File: src/rtl/dff_rr_arbiter_pkg.sv
`default_nettype none
// ============================================================================
// Module  : dff_rr_arbiter_pkg
// Brief   : Shared types and helpers for the round-robin register arbiter.
// Rev     : 1.0  initial release
// ============================================================================
package dff_rr_arbiter_pkg;

    typedef enum logic [0:0] {
        IDLE   = 1'b0,
        LOCKED = 1'b1
    } arb_state_t;

    localparam int N_REQ_DEF = 4;
    localparam int MAX_REQ   = 16;
    localparam int PTR_W     = $clog2(N_REQ_DEF);

    // Widest grant vector; callers narrow it to their own requester count.
    function automatic logic [MAX_REQ-1:0] onehot(input logic [3:0] idx);
        return MAX_REQ'(1) << idx;
    endfunction

endpackage
`default_nettype wire

File: src/rtl/dff_rr_arbiter_rr_pick.sv
`default_nettype none
// ============================================================================
// Module  : dff_rr_arbiter_rr_pick
// Brief   : Combinational rotating-priority picker (search from i_ptr upward).
// Rev     : 1.0  initial release
// ============================================================================
module dff_rr_arbiter_rr_pick #(
    parameter int N_REQ = 4,
    parameter int IDX_W = 2
) (
    input  logic [N_REQ-1:0] i_req,
    input  logic [IDX_W-1:0] i_ptr,
    output logic [IDX_W-1:0] o_win,
    output logic             o_any_req
);

    assign o_any_req = |i_req;

    // Scanning offsets downward leaves the lowest matching offset as winner.
    always_comb begin
        o_win = '0;
        for (int p = 0; p < N_REQ; p++) begin
            if (i_ptr == IDX_W'(p)) begin
                for (int i = N_REQ - 1; i >= 0; i--) begin
                    if (i_req[(p + i) % N_REQ]) begin
                        o_win = IDX_W'((p + i) % N_REQ);
                    end
                end
            end
        end
    end

endmodule
`default_nettype wire

File: src/rtl/dff_rr_arbiter.sv
`default_nettype none
// ============================================================================
// Module  : dff_rr_arbiter
// Brief   : Round-robin write arbiter for one shared register.
//           Optional owner lock enabled by defining ARB_LOCK_EN.
// Rev     : 1.0  initial release
// ============================================================================
module dff_rr_arbiter #(
    parameter int N_REQ = 4,
    parameter int DW    = 8,
    parameter int CW    = 16
) (
    input  logic                      clk,
    input  logic                      rst,
    input  logic [N_REQ-1:0]          req,
    input  logic [N_REQ*DW-1:0]       wdata,
    input  logic [N_REQ-1:0]          lock,
    output logic [N_REQ-1:0]          gnt,
    output logic [DW-1:0]             q,
    output logic                      q_valid,
    output logic [$clog2(N_REQ)-1:0]  owner,
    output logic [CW-1:0]             wr_count
);

    import dff_rr_arbiter_pkg::*;

    localparam int IDX_W = $clog2(N_REQ);

    arb_state_t        r_state;
    arb_state_t        w_state_nxt;
    logic [N_REQ-1:0]  r_gnt;
    logic [DW-1:0]     r_q;
    logic              r_q_valid;
    logic [IDX_W-1:0]  r_owner;
    logic [IDX_W-1:0]  r_ptr;
    logic [CW-1:0]     r_wr_count;

    logic [IDX_W-1:0]  w_win;
    logic              w_any_req;
    logic              w_lock_win;
    logic              w_lock_own;
    logic              w_do_write;
    logic [IDX_W-1:0]  w_wr_idx;
    logic [IDX_W-1:0]  w_ptr_nxt;
    logic [DW-1:0]     w_lane [N_REQ];

    function automatic logic [IDX_W-1:0] f_next_idx(input logic [IDX_W-1:0] v);
        return (v == IDX_W'(N_REQ - 1)) ? '0 : v + IDX_W'(1);
    endfunction

    generate
        for (genvar gi = 0; gi < N_REQ; gi++) begin : g_lane
            assign w_lane[gi] = wdata[gi*DW +: DW];
        end
    endgenerate

    dff_rr_arbiter_rr_pick #(
        .N_REQ (N_REQ),
        .IDX_W (IDX_W)
    ) u_rr_pick (
        .i_req     (req),
        .i_ptr     (r_ptr),
        .o_win     (w_win),
        .o_any_req (w_any_req)
    );

`ifdef ARB_LOCK_EN
    assign w_lock_win = lock[w_win];
    // Lock persists only while the owner both requests and holds lock.
    assign w_lock_own = lock[r_owner] & req[r_owner];
`else
    logic w_unused_lock;
    assign w_unused_lock = ^lock;
    assign w_lock_win    = 1'b0;
    assign w_lock_own    = 1'b0;
`endif

    always_ff @(posedge clk or posedge rst) begin
        if (rst) begin
            r_state <= IDLE;
        end else begin
            r_state <= w_state_nxt;
        end
    end

    always_comb begin
        w_state_nxt = r_state;
        w_do_write  = 1'b0;
        w_wr_idx    = w_win;
        w_ptr_nxt   = r_ptr;
        case (r_state)
            IDLE: begin
                if (w_any_req) begin
                    w_do_write = 1'b1;
                    w_wr_idx   = w_win;
                    w_ptr_nxt  = f_next_idx(w_win);
                    if (w_lock_win) begin
                        w_state_nxt = LOCKED;
                    end
                end
            end
            LOCKED: begin
                if (w_lock_own) begin
                    w_do_write = 1'b1;
                    w_wr_idx   = r_owner;
                end else begin
                    // Release edge: no grant, priority resumes after the owner.
                    w_state_nxt = IDLE;
                    w_ptr_nxt   = f_next_idx(r_owner);
                end
            end
            default: begin
                w_state_nxt = IDLE;
            end
        endcase
    end

    always_ff @(posedge clk or posedge rst) begin
        if (rst) begin
            r_gnt      <= '0;
            r_q        <= '0;
            r_q_valid  <= 1'b0;
            r_owner    <= '0;
            r_ptr      <= '0;
            r_wr_count <= '0;
        end else begin
            r_ptr <= w_ptr_nxt;
            if (w_do_write) begin
                r_gnt      <= N_REQ'(onehot(4'(w_wr_idx)));
                r_q        <= w_lane[w_wr_idx];
                r_owner    <= w_wr_idx;
                r_wr_count <= r_wr_count + CW'(1);
                r_q_valid  <= 1'b1;
            end else begin
                r_gnt <= '0;
            end
        end
    end

    assign gnt      = r_gnt;
    assign q        = r_q;
    assign q_valid  = r_q_valid;
    assign owner    = r_owner;
    assign wr_count = r_wr_count;

endmodule
`default_nettype wire

File: config.mk
export PLATFORM = asap7
export DESIGN_NAME = dff_rr_arbiter
export DESIGN_NICKNAME = d
export VERILOG_FILES = /design/src/rtl/dff_rr_arbiter_pkg.sv /design/src/rtl/dff_rr_arbiter_rr_pick.sv /design/src/rtl/dff_rr_arbiter.sv
export SDC_FILE = /design/constraint.sdc
export NUM_CORES = 1
export LEC_CHECK = 0
export BUFFER_PORTS_ARGS = -buffer_cell BUFx2_ASAP7_75t_R
export CORE_MARGIN = 1
export CORE_UTILIZATION = 56
export CORNER = TC
export DETAILED_ROUTE_END_ITERATION = 10
export PLACE_DENSITY = 0.87
export REMOVE_ABC_BUFFERS = 1
export SLEW_MARGIN = 20
export SYNTH_ARGS = -nofsm -noshare
export SYNTH_HDL_FRONTEND = slang
export SYNTH_SLANG_ARGS = --single-unit
File: constraint.sdc
# times in ps, capacitances in fF
create_clock -name clk -period 850 [get_ports clk]
set_clock_uncertainty 5 [all_clocks]
set_input_delay 85 -clock clk [delete_from_list [all_inputs] [get_ports clk]]
set_output_delay 85 -clock clk [all_outputs]
set_load 2 [all_outputs]
* Word level (Yosys, flattened, before mapping)
Index checks and enable logic that the tools add are counted.
** Word-level totals
- Output and inout port bits :: 31
- Logic and storage cells :: 44
- Bits of input ports :: 42
- Flip-flop bits (word level) :: 33
** Operators by class
- Reduce and logical (&&, ||, !) cells :: 2
- Bitwise gates (word level) :: 1
- $add $sub $neg :: 2
- Shift-type cells :: 1
- Eq/ne operators :: 4
- Multiplexer cells :: 27
- $lt $le $gt $ge :: 1
** Operators by type and width (number)
- $mux W2 :: 22
- $add A16 B1 Y16 const B :: 1
- $bmux W8 S2 :: 1
- $mux W8 :: 2
- $eq A2 B2 Y1 const B :: 3
- $mux W4 :: 1
- $reduce_or A4 Y1 :: 1
- $shl A1 B2 Y4 const A :: 1
- $ge A3 B3 Y1 const B :: 1
- $not A2 Y3 :: 1
- $add A2 B1 Y2 const B :: 1
- $eq A2 B1 Y1 const B :: 1
- $logic_not A2 Y1 :: 1
- $mux W1 :: 1

* Longest topological paths before layout
- Word-level depth :: 24
- Mapped depth :: 9
- Mapped depth without buffers :: 5

* Cells and area by module
From an unflattened synthesis, not the netlist that was laid out.
** Second synthesis, totals
- Cells, all modules :: 186
- Area total of the unflattened synthesis :: 26.463 sq um
** By module, submodules not included
- dff_rr_arbiter :: area an instance 25.165 sq um, sequential area each 12.510 sq um, times used 1, cells an instance 173
- dff_rr_arbiter_rr_pick :: area an instance 1.298 sq um, sequential area each 0.000 sq um, times used 1, cells an instance 13

* Worst setup path after synthesis
No wires, ideal clock.
- Path type :: input port to flip-flop
- Start point :: in req[3]
- End point :: reg r_q[1], in the netlist q[1]
- Required time :: 836.3 ps
- Path buffers :: 3
- Stages on the path :: 8
- Data arrival time :: 274.6 ps
- Slack :: 561.7 ps
- Setup time :: 8.7 ps
- Path through :: INVx1 > AO221x1 > BUFx6f > OR3x1 > BUFx6f > BUFx12f > AO21x1 > AO221x1
** Between the ends
- Longest elaborated chain between the ends :: 24
- Elaborated cells on any way between the ends :: 26
- Those cells by class :: 24 x mux; 1 x bitwise; 1 x reduce/logical
** RTL lines
- from (decl) :: RTL line dff_rr_arbiter.sv:15 : input logic [N_REQ-1:0] req,
- $mux W2 (4 in a row) :: RTL line dff_rr_arbiter_rr_pick.sv:25 : if (i_req[(p + i) % N_REQ]) begin
- $mux W2 :: RTL line dff_rr_arbiter_rr_pick.sv:23 : if (i_ptr == IDX_W'(p)) begin
- $mux W2 (4 in a row) :: RTL line dff_rr_arbiter_rr_pick.sv:25
- $mux W2 :: RTL line dff_rr_arbiter_rr_pick.sv:23
- $mux W2 (4 in a row) :: RTL line dff_rr_arbiter_rr_pick.sv:25
- $mux W2 :: RTL line dff_rr_arbiter_rr_pick.sv:23
- $mux W2 (4 in a row) :: RTL line dff_rr_arbiter_rr_pick.sv:25
- $mux W2 :: RTL line dff_rr_arbiter_rr_pick.sv:23
- $not A2 Y3 (not written as such) :: RTL line dff_rr_arbiter.sv:130 : r_q <= w_lane[w_wr_idx];
- $bmux W8 S2 :: RTL line dff_rr_arbiter.sv:130
- $mux W8 (not written as such) (2 in a row) :: RTL line dff_rr_arbiter.sv:130
- to (signal assigned) :: RTL line dff_rr_arbiter.sv:130
- to (decl) :: RTL line dff_rr_arbiter.sv:32 : logic [DW-1:0] r_q;
Several ways; a longest one is shown, not always the timed one. The select of a mux whose other input is x is not followed.
A chain may end at the register's enable or synchronous reset.

* Worst setup path in the final report
- Start point :: reg r_ptr[1]
- End point :: reg r_q[3], in the netlist q[3]
** Between the ends
- Longest elaborated chain between the ends :: 21
- Elaborated cells on any way between the ends :: 24
- Those cells by class :: 3 x eq/ne; 19 x mux; 1 x bitwise; 1 x reduce/logical
** RTL lines
- from (decl) :: RTL line dff_rr_arbiter.sv:35 : logic [IDX_W-1:0] r_ptr;
- from (signal assigned) :: RTL line dff_rr_arbiter.sv:127 : r_ptr <= w_ptr_nxt;
- $logic_not A2 Y1 :: RTL line dff_rr_arbiter_rr_pick.sv:23
- $mux W2 :: RTL line dff_rr_arbiter_rr_pick.sv:23
- $mux W2 (4 in a row) :: RTL line dff_rr_arbiter_rr_pick.sv:25
- $mux W2 :: RTL line dff_rr_arbiter_rr_pick.sv:23
- $mux W2 (4 in a row) :: RTL line dff_rr_arbiter_rr_pick.sv:25
- $mux W2 :: RTL line dff_rr_arbiter_rr_pick.sv:23
- $mux W2 (4 in a row) :: RTL line dff_rr_arbiter_rr_pick.sv:25
- $mux W2 * :: RTL line dff_rr_arbiter_rr_pick.sv:23
- $not A2 Y3 (not written as such) * :: RTL line dff_rr_arbiter.sv:130
- $bmux W8 S2 * :: RTL line dff_rr_arbiter.sv:130
- $mux W8 (not written as such) * (2 in a row) :: RTL line dff_rr_arbiter.sv:130
Mark *: on every way between the ends. The rest lies on a longest branch, timed or not. The select of a mux whose other input is x is not followed.

==> key figures <==
Status
  • Status: completed

Worst setup path
  • Reg2reg start: r_ptr[1]
  • Cells along the critical path: INVx1 -> AND4x1 -> OR3x1 -> AO21x1 -> AO221x1
  • CP arrival: 364 ps
  • Capture point of the worst reg-to-reg path: q[3]
  • Cells on worst reg2reg path: 5
  • Worst path bufs/invs: 1
  • CP Capture Type: register
  • Critical path's slowest cell: DFFASRHQNx1
  • R2R setup slack: 514 ps
  • Critical path's top delay family: simple AND/OR/NAND/NOR gates
  • CP Launch Point: r_ptr[1]
  • Crit Path Class: register to register
  • CP max stage delay: 90 ps
  • Crit-path max FO: 17
  • WP data required: 878 ps
  • CP Launch Type: register

CTS
  • Post-cts sizing count: 0
  • Clk slew on worst S/H paths: 32 ps
  • Number of hold-repair buffers added at the cts stage: 0
  • Number of clock sinks: 33
  • Total CTS buffers: 5
  • Post-CTS setup buffers: 0
  • CTS root buffer: BUFx2
  • Clk Latency, worst-skew pair: 51 ps
  • CTS HTree Levels: 2
  • CTS tree: built
  • Clk buf depth: 2

Timing
  • Highest clock rate: 2970 MHz
  • Slew @ Worst Pin: 136 ps
  • Final WS setup: 514 ps
  • Final setup viols: 0
  • Max Slew Vio Count: 0
  • Setup TNS: 0 ps
  • Crit share post-route: 39.6%
  • RSZ-0062 raised after global routing: no
  • Final hold vios: 0
  • WHS: 51.5 ps
  • Min Clock Period, post-route: 336 ps
  • Max-slew headroom: 57.3%

Synth
  • Main flop type after synthesis: DFFASRHQNx1
  • Post-synth top area share: 44.4%
  • Warnings from Yosys: 1
  • Leading area contributor after synthesis: DFFASRHQNx1
  • Fraction of the yosys area taken by sequential cells: 44.4%
  • Synthesized area: 28.2 um^2
  • Most common cell in the netlist: INVx1
  • Commonest cells in the synthesized netlist: INVx1 (38), DFFASRHQNx1 (33), AO21x1 (17), OA211x2 (17), XNOR2x2 (13)
  • #FFs+latches synth: 33
  • Count of unique library cells instantiated by Yosys: 23
  • Async S/R FF share, synth: 100%
  • Syn_area_per_cell: 0.145 um^2
  • Cell count after synthesis: 194
  • Synth top area cells: DFFASRHQNx1 (44%), XNOR2x2 (7.4%), OA211x2 (7.0%), INVx1 (5.9%), AO21x1 (5.3%)

Pwr
  • P_sw: 0.0809 mW
  • Clock share of power: 12.8%
  • Int Pwr: 0.130 mW
  • Leak Pwr: 23.6 nW
  • Comb pwr share: 48.8%
  • Final Total Pwr: 0.210 mW
  • PD cells: 5900 nW/um^2
  • Peak VDD IR: 1.23 mV
  • Switch share: 38.4%
  • Register share of total power: 38.4%

Cells and area
  • Layout cell share with drive strength beyond 1: 43.2%
  • Fin nets: 335
  • Layout fillers: 254
  • Antenna diodes: 0
  • Final core occ: 75.3%
  • Syn-to-layout area delta: 26.7%

GRT
  • Total gr overflow: 0
  • Tot GR Track Use: 8.77%
  • Vias in the first global route: 1951
  • Largest net degree at the start of global routing: 34
  • First-pass GRT wire length: 894 um

Detailed routing
  • DR vias: 2171
  • M3 Routed Length: 265 um
  • Initial DRC count: 49
  • DR WL/cell: 1.62 um
  • DRC errors left: 0
  • DR vias/cell: 6.31
  • Post-route ant nets: 0
  • Drt first pass iters: 4
  • Routed length on M2: 176 um
  • Detailed Route WL: 557 um
  • M4 wire length: 74 um

Hold path
  • Hold Crit Depth: 1
  • Worst min path class: register to register
  • Endpoint of the worst hold path: owner[1]
  • Min-delay src: owner[1]

Floorplanning
  • Die Span Y: 9.09 um
  • Num ports: 73
  • Horiz. Die Dim: 9.09 um
  • Initial core utilization: 59.4%
  • Core area: 47.4 um^2
  • Die Area: 82.6 um^2
  • Rows: 25

Placed design
  • Setup WS pre-CTS: 479 ps
  • Port Buffers: 68
  • GPL Wtd Cong: 0.512
  • HPWL Detailed: 439 um

Job
  • Maxcap violations: 0
-- power by group through the flow --
stage | Clock [mW] | Combinational, mW | Sequential (mW)
CTS | 0.0271 | 0.103 | 0.0807
finish | 0.0270 | 0.103 | 0.0807
global placement | 0 | 0.102 | 0.0816
floorplan | 0 | 0.0759 | 0.0800
global route | 0.0285 | 0.108 | 0.0818
detailed placement | 0 | 0.103 | 0.0821
-- cell usage in the layout (no fill, tap or decap), types with 2 or more instances in the layout --
cell type,n
AND4x1,2
INVx1,38
AO221x1,10
AND3x1,5
XNOR2x2,13
OA21x2,6
BUFx2,74
OR4x1,3
OAI21x1,3
OA31x2,4
DFFASRHQNx1,33
OR2x2,4
AND2x2,6
TIEHIx1,33
OA211x2,17
AO21x1,17
NOR2x1,10
OR3x1,10
-- registers in the layout, indices dropped and copies added, names as in the netlist --
signal / flops
q_valid: 1
wr_count: 16
owner: 2
r_ptr: 2
q: 8
gnt: 4
-- kinds of logic after synthesis --
logic type / share of synthesized area, %
xor gates and xnor gates: 7.41
and+or+nand+nor: 13.6
other: 0.155
AOI/OAI and AO/OA: 24.8
DFF: 44.4
buffers and inverters: 9.68
-- layer usage --
metal	part of all wire (%)	up-vias	track usage, %
M7	0	-	0
M3	48	151	16.7
M1	-	825	-
M6	0	0	0
M5	7.2	0	4.22
M4	13	44	4.34
M2	32	1151	18.0
-- through the flow --
stage,cell area (um^2),cells
3_5_place_dp,35.0,336
4_1_cts,35.7,344
6_report,35.7,344
3_3_place_gp,35.0,336
5_1_grt,35.7,344
2_1_floorplan,28.5,217
-- worst max path at each step --
stage | to | slack [ps] | cells after the start
after CTS | q[3] | 519 | 5
after global routing | q[6] | 504 | 5
after floorplan | wr_count[8] | 533 | 5
after global placement | wr_count[8] | 484 | 6
after detailed placement | wr_count[8] | 479 | 6
final | q[3] | 514 | 5
-- area by class of cell --
class	instances	area [um^2]	area share, %
well taps	50	1.46	4.09
flip-flops and latches	33	12.5	35.1
clock buffers	7	0.612	1.72
clock inverters	1	0.0729	0.204
repair buffers	69	5.04	14.1
multi-input cells	113	12.9	36.1
tie cells	33	1.44	4.05
inverters	38	1.66	4.66
(Power assumes the default switching activity.)
